File: src/rtl/qdec_pkg.sv
// Shared types and constants for the NAL unit / emulation-prevention stripper.
// Contents: FSM state enum, special byte values, NAL header struct and a
// helper that decodes the two captured header bytes.
package qdec_pkg;

  localparam int unsigned BYTE_W        = 8;
  localparam int unsigned ZC_W          = 2;
  localparam int unsigned NAL_HDR_BYTES = 2;
  // Header bits kept after the forbidden_zero_bit has been checked and dropped.
  localparam int unsigned HDR_RAW_W     = NAL_HDR_BYTES * BYTE_W - 1;

  localparam logic [BYTE_W-1:0] ZERO_BYTE      = 8'h00;
  localparam logic [BYTE_W-1:0] START_CODE_LSB = 8'h01;
  localparam logic [BYTE_W-1:0] ILLEGAL_BYTE   = 8'h02;
  localparam logic [BYTE_W-1:0] EPB_BYTE       = 8'h03;

  localparam logic [ZC_W-1:0] ZC_ONE = ZC_W'(1);
  localparam logic [ZC_W-1:0] ZC_TWO = ZC_W'(2);
  localparam logic [ZC_W-1:0] ZC_MAX = ZC_W'(3);

  typedef enum logic [2:0] {
    S_SEARCH,
    S_HDR0,
    S_HDR1,
    S_PAY,
    S_FLUSH
  } nal_state_e;

  typedef struct packed {
    logic [5:0] unit_type;
    logic [5:0] layer_id;
    logic [2:0] tid;
  } nal_hdr_t;

  // raw = {byte0[6:0], byte1}; the temporal id is coded as tid+1.
  function automatic nal_hdr_t decode_hdr(input logic [HDR_RAW_W-1:0] raw);
    nal_hdr_t h;
    h.unit_type = raw[14:9];
    h.layer_id  = raw[8:3];
    h.tid       = raw[2:0] - 3'(1);
    return h;
  endfunction

endpackage

File: src/rtl/qdec_byte_skid.sv
// Single-entry output register with valid/ready handshake.
// Ports:
//   clk, rst        clock, synchronous active-high reset
//   push, push_data load a new byte (only when can_push_c is high)
//   out_data/vld    registered byte towards the consumer
//   out_rdy         consumer ready
//   can_push_c      register is empty or draining this cycle
module qdec_byte_skid
  import qdec_pkg::*;
(
  input  logic              clk,
  input  logic              rst,
  input  logic              push,
  input  logic [BYTE_W-1:0] push_data,
  input  logic              out_rdy,
  output logic [BYTE_W-1:0] out_data,
  output logic              out_vld,
  output logic              can_push_c
);

  assign can_push_c = ~out_vld | out_rdy;

  // Data only changes on a load, so it stays stable while stalled.
  always_ff @(posedge clk) begin
    if (rst) begin
      out_vld  <= 1'b0;
      out_data <= '0;
    end else if (push) begin
      out_vld  <= 1'b1;
      out_data <= push_data;
    end else if (out_rdy) begin
      out_vld  <= 1'b0;
    end
  end

endmodule

File: src/rtl/qdec_nal_epb_strip.sv
// Annex-B start-code finder, NAL header capture and emulation-prevention
// byte stripper feeding the CABAC decoder with clean RBSP bytes.
// Ports:
//   clk, rst                      clock, synchronous active-high reset
//   raw_byte/_vld/_rdy            Annex-B byte stream in
//   bitstreamFetch/_vld/_rdy      RBSP byte stream out (1-cycle latency)
//   nal_unit_type, nuh_layer_id,
//   nuh_temporal_id               header fields, held until next nal_hdr_vld
//   nal_hdr_vld, nal_end,
//   epb_removed, syntax_err       single-cycle event pulses
// Optional (QDEC_NAL_EPB_STATS_EN):
//   stat_epb_cnt, stat_byte_cnt   per-NAL saturating counters
module qdec_nal_epb_strip
  import qdec_pkg::*;
(
  input  logic              clk,
  input  logic              rst,
  input  logic [BYTE_W-1:0] raw_byte,
  input  logic              raw_byte_vld,
  output logic              raw_byte_rdy,
  output logic [BYTE_W-1:0] bitstreamFetch,
  output logic              bitstreamFetch_vld,
  input  logic              bitstreamFetch_rdy,
  output logic [5:0]        nal_unit_type,
  output logic [5:0]        nuh_layer_id,
  output logic [2:0]        nuh_temporal_id,
  output logic              nal_hdr_vld,
  output logic              nal_end,
  output logic              epb_removed,
  output logic              syntax_err
`ifdef QDEC_NAL_EPB_STATS_EN
  ,
  output logic [15:0]       stat_epb_cnt,
  output logic [23:0]       stat_byte_cnt
`endif
);

  nal_state_e        state;
  logic [ZC_W-1:0]   zc;
  logic [BYTE_W-1:0] hold_byte;
  logic              hold_vld;
  logic [6:0]        hdr_b0;
  nal_hdr_t          hdr;

  logic              can_push_c;
  logic              acc_c;
  logic              push_c;
  logic [BYTE_W-1:0] push_data_c;
  logic              hdr_cap_c;

  assign raw_byte_rdy = ~rst & (state != S_FLUSH) & can_push_c;
  assign acc_c        = raw_byte_vld & raw_byte_rdy;
  assign hdr_cap_c    = (state == S_HDR1) & acc_c;

  assign nal_unit_type   = hdr.unit_type;
  assign nuh_layer_id    = hdr.layer_id;
  assign nuh_temporal_id = hdr.tid;

  // Output load: direct pass-through in payload, or zero/held-byte replay.
  always_comb begin
    push_c      = 1'b0;
    push_data_c = ZERO_BYTE;
    case (state)
      S_PAY: begin
        if (acc_c && (zc == '0) && (raw_byte != ZERO_BYTE)) begin
          push_c      = 1'b1;
          push_data_c = raw_byte;
        end
      end
      S_FLUSH: begin
        if (can_push_c) begin
          push_c      = 1'b1;
          push_data_c = (zc != '0) ? ZERO_BYTE : hold_byte;
        end
      end
      default: ;
    endcase
  end

  qdec_byte_skid u_skid (
    .clk        (clk),
    .rst        (rst),
    .push       (push_c),
    .push_data  (push_data_c),
    .out_rdy    (bitstreamFetch_rdy),
    .out_data   (bitstreamFetch),
    .out_vld    (bitstreamFetch_vld),
    .can_push_c (can_push_c)
  );

  // Main byte classifier; zc counts zeros that have not been forwarded yet.
  always_ff @(posedge clk) begin
    if (rst) begin
      state       <= S_SEARCH;
      zc          <= '0;
      hold_byte   <= '0;
      hold_vld    <= 1'b0;
      hdr_b0      <= '0;
      hdr         <= '0;
      nal_hdr_vld <= 1'b0;
      nal_end     <= 1'b0;
      epb_removed <= 1'b0;
      syntax_err  <= 1'b0;
    end else begin
      nal_hdr_vld <= 1'b0;
      nal_end     <= 1'b0;
      epb_removed <= 1'b0;
      syntax_err  <= 1'b0;

      case (state)
        S_SEARCH: begin
          if (acc_c) begin
            if (raw_byte == ZERO_BYTE) begin
              zc <= (zc == ZC_MAX) ? ZC_MAX : zc + ZC_ONE;
            end else if ((raw_byte == START_CODE_LSB) && (zc >= ZC_TWO)) begin
              state <= S_HDR0;
              zc    <= '0;
            end else begin
              zc <= '0;
            end
          end
        end

        S_HDR0: begin
          if (acc_c) begin
            if (raw_byte[7]) begin
              syntax_err <= 1'b1;
              state      <= S_SEARCH;
              zc         <= '0;
            end else begin
              hdr_b0 <= raw_byte[6:0];
              state  <= S_HDR1;
            end
          end
        end

        S_HDR1: begin
          if (acc_c) begin
            hdr         <= decode_hdr({hdr_b0, raw_byte});
            nal_hdr_vld <= 1'b1;
            state       <= S_PAY;
            zc          <= '0;
          end
        end

        S_PAY: begin
          if (acc_c) begin
            if (zc == ZC_TWO) begin
              case (raw_byte)
                ZERO_BYTE: begin
                  nal_end <= 1'b1;
                  state   <= S_SEARCH;
                  zc      <= ZC_MAX;
                end
                // The two zeros are real data: replay them without a tail byte.
                EPB_BYTE: begin
                  epb_removed <= 1'b1;
                  hold_vld    <= 1'b0;
                  state       <= S_FLUSH;
                end
                START_CODE_LSB: begin
                  nal_end <= 1'b1;
                  state   <= S_HDR0;
                  zc      <= '0;
                end
                ILLEGAL_BYTE: begin
                  syntax_err <= 1'b1;
                  state      <= S_SEARCH;
                  zc         <= '0;
                end
                default: begin
                  hold_byte <= raw_byte;
                  hold_vld  <= 1'b1;
                  state     <= S_FLUSH;
                end
              endcase
            end else if (raw_byte == ZERO_BYTE) begin
              zc <= zc + ZC_ONE;
            end else if (zc != '0) begin
              hold_byte <= raw_byte;
              hold_vld  <= 1'b1;
              state     <= S_FLUSH;
            end
          end
        end

        S_FLUSH: begin
          if (can_push_c) begin
            if (zc != '0) begin
              zc <= zc - ZC_ONE;
              if ((zc == ZC_ONE) && !hold_vld) begin
                state <= S_PAY;
              end
            end else begin
              state <= S_PAY;
            end
          end
        end

        default: begin
          state <= S_SEARCH;
          zc    <= '0;
        end
      endcase
    end
  end

`ifdef QDEC_NAL_EPB_STATS_EN
  // Per-NAL saturating statistics, restarted with each new header.
  always_ff @(posedge clk) begin
    if (rst) begin
      stat_epb_cnt  <= '0;
      stat_byte_cnt <= '0;
    end else if (hdr_cap_c) begin
      stat_epb_cnt  <= '0;
      stat_byte_cnt <= '0;
    end else begin
      if (epb_removed && (stat_epb_cnt != '1)) begin
        stat_epb_cnt <= stat_epb_cnt + 16'(1);
      end
      if (push_c && (stat_byte_cnt != '1)) begin
        stat_byte_cnt <= stat_byte_cnt + 24'(1);
      end
    end
  end
`endif

endmodule

File: config.mk
export PLATFORM = ihp-sg13g2
export DESIGN_NAME = qdec_nal_epb_strip
export DESIGN_NICKNAME = d
export VERILOG_FILES = /design/src/rtl/qdec_pkg.sv /design/src/rtl/qdec_byte_skid.sv /design/src/rtl/qdec_nal_epb_strip.sv
export SDC_FILE = /design/constraint.sdc
export NUM_CORES = 1
export LEC_CHECK = 0
export ABC_AREA = 1
export BUFFER_PORTS_ARGS = -buffer_cell sg13g2_buf_2
export CORE_AREA = 18 18 107 132
export DETAILED_ROUTE_END_ITERATION = 12
export DIE_AREA = 0 0 125 150
export GPL_TIMING_DRIVEN = 0
export HOLD_SLACK_MARGIN = 0.08
export PLACE_DENSITY = 0.81
export SLEW_MARGIN = 15
export SYNTH_ARGS = -nofsm -noshare
export SYNTH_HDL_FRONTEND = slang
export SYNTH_HIERARCHICAL = 1
export SYNTH_SLANG_ARGS = --single-unit
File: constraint.sdc
create_clock -name clk -period 2.2 [get_ports clk]
set_clock_uncertainty 0.15 [all_clocks]
set_input_delay 0.11 -clock clk [delete_from_list [all_inputs] [get_ports clk]]
set_output_delay 0.11 -clock clk [all_outputs]
set_load 0.01 [all_outputs]
==> results of run 1 <==
-- metrics by stage --
stage,util [%],setup WS [ns],instances,area (sq um)
final,63.6,0.164,457,6160
after floorplan,-,0.837,362,5110
after CTS,63.5,0.0426,457,6150
after global placement,56.6,0.646,402,5480
after detailed placement,57.7,-0.0691,417,5590
after global routing,63.6,0.0273,457,6160
-- where the power goes --
group	internal, mW	total [mW]	switching, mW
Sequential	1.20	1.20	0.00113
Clock	0.160	0.370	0.209
Combinational	0.0403	0.0912	0.0509
Total	1.40	1.66	0.261
-- cell families (layout without fill, tap and decap cells) --
logic type	after synthesis	in the layout
xor gates and xnor gates	1	1
buffers and inverters	44	139
and+or+nand+nor	155	155
AOI/OAI and AO/OA	64	64
other	2	49
DFF	49	49
-- repair_timing --
item	4_1_cts	5_1_grt
hold buffers	24	0
setup buffers	0	0
endpoints found under the setup margin	8	8
gates resized for setup	1	2
hold endpoints to repair	29	0
-- worst max-delay path, delay by kind of cell --
family                 cells  cell delay (ns)
AOI/OAI and AO/OA          1             0.14
and+or+nand+nor            6             0.46
buffers and inverters     11             1.27
-- flip-flops by register name (all words and copies together) (netlist names) --
name	cells
hold_byte	8
u_skid/out_data	8
hdr_b0	7
nal_unit_type	6
nuh_layer_id	6
nuh_temporal_id	3
state	3
zc	2
epb_removed	1
hold_vld	1
nal_end	1
nal_hdr_vld	1
syntax_err	1
u_skid/out_vld	1
-- worst max-delay path by stage --
stage / endpoint / slack, ns
finish: u_skid/out_data[5]$_SDFFE_PP0P_ / 0.16
floorplan: u_skid/out_data[0]$_SDFFE_PP0P_ / 0.84
detailed placement: u_skid/out_data[5]$_SDFFE_PP0P_ / -0.07
global route: u_skid/out_data[6]$_SDFFE_PP0P_ / 0.03
global placement: u_skid/out_data[3]$_SDFFE_PP0P_ / 0.65
CTS: u_skid/out_data[5]$_SDFFE_PP0P_ / 0.04
-- cell type report --
type / count / area [sq um]
Buffer: 12 / 151
Clock buffer: 9 / 131
Clock inverter: 7 / 38.1
Fill cell: 526 / 3530
Inverter: 32 / 218
Multi-Input combinational cell: 220 / 1990
Sequential cell: 49 / 2400
Tie cell: 49 / 356
Timing Repair Buffer: 79 / 873
-- cells in the mapped netlist (3+ instances only) --
cell / n / area (sq um)
a21oi_1: 34 / 308
buf_1: 3 / 21.8
buf_2: 6 / 54.4
dfrbpq_1: 49 / 2400
inv_1: 27 / 147
nand2_1: 52 / 377
nand2b_1: 4 / 36.3
nand3_1: 12 / 109
nand4_1: 8 / 87.1
nor2_1: 24 / 174
nor2_2: 20 / 218
nor2b_1: 13 / 118
nor3_1: 9 / 81.6
nor3_2: 9 / 147
o21ai_1: 30 / 272
-- layer usage --
layer	global-route usage [%]	vias to the layer above	wire, um
Metal1	-	1304	-
Metal2	21.0	1130	5330
Metal3	10.2	87	3920
Metal4	0.334	0	494
Metal5	0	-	0
==> qor.yml, run 1 <==
area_growth_pct: 29.0
synthMuxAreaShare_pct: 0
synth_xor_area_share_pct: 0.304
drc: 0
grt_max_degree: 9
synthFlopType: "dfrbpq_1"
n_tap_cell: 0
vdd_drop_max_mv: 1.78
synthSimpleGateAreaFrac_pct: 29.2
fin_crit_sh_pct: 92.6
ys_ff_latch: 49
core_sq_um: 9680
hold_viol: 0
drtPass1Iterations: 4
powerDensity_nw_per_um2: 270
grt_pass1_wl_mm: 15.4
syn_inst: 315
worstHoldStart: "raw_byte[7]"
critPathKind: "primary input to flop"
min_to: "hold_byte[7]$_SDFFE_PP0P_"
end_kind: "flop"
final_layout_size_suffix_gt1_share_pct: 21.0
worstPathArrival_ns: 2.01
ant_nets: 0
hpwl_mm: 7.18
worst_r2r_path_depth: 12
max-slew-margin-rel_pct: 79.0
avgSynthCellArea_sq_um: 15.2
total_power_mw: 1.66
die_area_sq_um: 18800
synth_compound_area_share_pct: 12.2
final-setup-viol-count: 0
ios: 41
clkTransAtPathRegs_ns: 0.05
placementRows: 29
wl_per_cell_um: 21.3
cts.sinks: 49
worstMarginPinSlew_ns: 0.526
worstPathCellList: "dlygate4sd3_1 -> buf_2 -> inv_1 -> nand2_1 -> inv_4 -> nor2_2 -> nand3_1 -> inv_2 -> nand3_1 -> buf_2 -> buf_1 -> o21ai_1 -> buf_16 -> buf_4 -> inv_16 -> buf_2 -> nor2_2 -> nor3_2"
numCtsBuffers: 9
synth_comb_area_leader: "simple AND/OR/NAND/NOR gates"
min_path_cells: 5
cp-start-kind: "primary input"
grt_pass1_vias: 2526
p_leak_nw: 252
cts-root-buf: "buf_4"
die_w_um: 125
vias_per_cell: 5.52
setup_tns_ns: 0
synth.yosys.warnings: 4
numPortBuffers: 40
clock_latency_ns: 0.24
maxSlewViolCount: 0
status: "finished, final reports clean"
initial_core_util_pct: 49.3
clock.fmax_mhz: 491
holdWs_ns: 0.0893
crit_required_ns: 2.17
r2r_end: "u_skid/out_data[5]$_SDFFE_PP0P_"
fin_nets: 464
max_stage_delay_ns: 0.34
cap_violations: 0
synth_cell_types: 26
gp_congestion: 0.476
crit-reg2reg-launch: "state[0]$_SDFFE_PP0P_"
r2r_slack_ns: 0.20
crit_start: "bitstreamFetch_rdy"
fp.dieH_um: 150
synth_area_sq_um: 4770
period_needed_ns: 2.04
cts_tree: "done"
track_usage_pct: 7.51
wl_mm: 9.75
rsz0062_at_grt: "false"
antenna_cells: 0
final_cell_mix: "nand2_1 (52), dfrbpq_1 (49), tiehi (49)"
slowest_stage: "dlygate4sd3_1"
drv_fanout: 0
path_common_cell: "buf_2"
antenna_found_initial: 0
num_vias: 2521
final_common_cell: "nand2_1"
overflow: 0
cts_buffer_depth: 2
ys_seq_area_share_pct: 50.3
path_max_fanout: 8
htreeDepth: 3
drtIter0Drc: 182
hold_path_class: "primary input to flop"
(Power assumes the default switching activity.)
==> run 2, diff against run 1 <==
SETUP_SLACK_MARGIN = 0.2   (was default)
==> qor.yml, run 2 (synthesis gave the netlist of run 1 again) <==
worstPathArrival_ns: 1.87  # -0.14 ns
vias_per_cell: 5.53  # +0.18%
clkTransAtPathRegs_ns: 0.05  # about the same
internal_power_mw: 1.40  # about the same
antenna_found_initial: 0  # unchanged
ant_nets: 0  # unchanged
core_sq_um: 9680  # unchanged
hold_viol: 0  # unchanged
p_leak_nw: 252  # -0.21%
drtPass1Iterations: 5  # +1
numPortBuffers: 40  # unchanged
cts-root-buf: "buf_4"
cp-start-kind: "flop"
ios: 41  # unchanged
cts_tree: "done"
pre_cts_slack_ns: -0.0691  # unchanged
r2r_slack_ns: 0.30  # +0.10 ns
final-setup-viol-count: 0  # unchanged
p_comb_share_pct: 5.4  # about the same
drc: 0  # unchanged
drv_fanout: 0  # unchanged
powerDensity_nw_per_um2: 269  # -0.63%
path_max_fanout: 8  # unchanged
status: "finished, final reports clean"
holdWs_ns: 0.0866  # -0.00275 ns
area_growth_pct: 29.8
cts.sinks: 49  # unchanged
htreeDepth: 3  # unchanged
grt_pass1_wl_mm: 15.4  # +0.23%
numCtsBuffers: 9  # unchanged
wl_mm: 9.75  # about the same
final_cell_mix: "nand2_1 (51), buf_2 (49), tiehi (49)"
rsz0062_at_grt: "false"
p_seq_share_pct: 72.3  # about the same
p_switching_uw: 262  # +0.51%
critPathKind: "flop to flop"
post_dp_cell_area_sq_um: 5590  # unchanged
fin_crit_sh_pct: 86.3  # -6.3 points
wl_per_cell_um: 21.2  # -0.66%
cap_violations: 0  # unchanged
crit_required_ns: 2.17  # about the same
final_layout_size_suffix_gt1_share_pct: 22.0  # +0.95 points
fin_nets: 467  # +0.65%
num_vias: 2542  # +0.83%
placementRows: 29  # unchanged
hpwl_mm: 7.18  # unchanged
vdd_drop_max_mv: 1.79  # +0.61%
final_common_cell: "nand2_1"
n_tap_cell: 0  # unchanged
worstMarginPinSlew_ns: 0.520  # -0.00619 ns
hold_path_class: "primary input to flop"
reg_top3: "hold_byte: 8 flops, u_skid/out_data: 8 flops, hdr_b0: 7 flops"
grt_max_degree: 9  # unchanged
setup_tns_ns: 0  # unchanged
clock.fmax_mhz: 527  # +7.3%
end_kind: "flop"
die_w_um: 125  # unchanged
die_area_sq_um: 18800  # unchanged
switching_share_pct: 15.8  # +0.073 points
clock_power_share_pct: 22.3  # about the same
gp_congestion: 0.476  # unchanged
overflow: 0  # unchanged
fp.dieH_um: 150  # unchanged
clock_latency_ns: 0.24  # about the same
antenna_cells: 0  # unchanged
maxSlewViolCount: 0  # unchanged
period_needed_ns: 1.90  # -0.138 ns
initial_core_util_pct: 49.3  # unchanged
track_usage_pct: 7.53  # +0.016 points
grt_pass1_vias: 2534  # +0.32%
drtIter0Drc: 171  # -6.0%
max-slew-margin-rel_pct: 79.3  # +0.25 points
fin_ws_ns: 0.301  # +0.138 ns
fin_area_sq_um: 6200  # +0.68%
cts_buffer_depth: 2  # unchanged
-- run 2: cell count changes in the layout (fill, tap and decap cells not counted) --
| cell | delta |
|---|---|
| dlygate4sd3_1 | +1 |
| dfrbpq_1 | -2 |
| buf_2 | +2 |
| nand2_2 | +1 |
| dfrbpq_2 | +2 |
| nand2_1 | -1 |
-- run 2: cell type report --
| type | instances | area [sq um] |
|---|---|---|
| multi-input combinational | 220 | 1990 |
| clock inverter | 7 | 38.1 |
| buffer | 12 | 151 |
| clock buffer | 9 | 131 |
| fill | 516 | 3480 |
| timing repair buffer | 82 | 907 |
| sequential | 49 | 2400 |
| tie | 49 | 356 |
| inverter | 32 | 218 |
-- run 2: final timing paths --
path | start | endpoint | cells after the start
setup / recovery | state[2]$_SDFFE_PP0P_ | hdr_b0[2]$_SDFFE_PP0P_ | 9
hold / removal | raw_byte[0] | hold_byte[0]$_SDFFE_PP0P_ | 5
setup reg to reg | state[2]$_SDFFE_PP0P_ | hdr_b0[2]$_SDFFE_PP0P_ | 9
hold reg to reg | nuh_layer_id[4]$_SDFFE_PP0P_ | nuh_layer_id[4]$_SDFFE_PP0P_ | 2
-- run 2: repair_timing --
action | in CTS | in global routing
hold buffers | 25 | 0
hold endpoints to repair | 29 | 0
endpoints found under the setup margin | 9 | 10
resized for setup | 2 | 6
setup buffers | 2 | 0
pin swaps | 2 | 0
-- run 2: critical path, stage by stage, from the launching register on --
cell and delay, ns:
dfrbpq_1 0.21, inv_2 0.06, nand2_1 0.08, nor3_1 0.20, nand2_1 0.23, buf_2 0.14
buf_1 0.15, o21ai_1 0.11, dlygate4sd3_1 0.40, a21oi_1 0.04
-- run 2: metrics by stage --
stage	util [%]	power (mW)	std cells
3_3_place_gp	56.6	1.28	402
6_report	64.0	1.66	460
5_1_grt	64.0	1.71	460
2_1_floorplan	-	1.26	362
3_5_place_dp	57.7	1.28	417
4_1_cts	63.8	1.67	460
-- run 2: routing by layer --
metal   vias up  routed length (um)  part of all wire (%)  GRT usage, %
Metal1     1305                   -                     -             -
Metal2     1117                5120                    53          21.0
Metal3      117                3880                    40          10.3
Metal4        3                 733                   7.5         0.385
Metal5        -                  12                  0.12             0
-- run 2: power groups by stage --
stage,clock network [mW],registers (mW),logic [mW]
final,0.371,1.20,0.0902
after global routing,0.412,1.20,0.100
after CTS,0.381,1.20,0.0867
after detailed placement,0,1.22,0.0636
after global placement,0,1.22,0.0606
after floorplan,0,1.22,0.0404
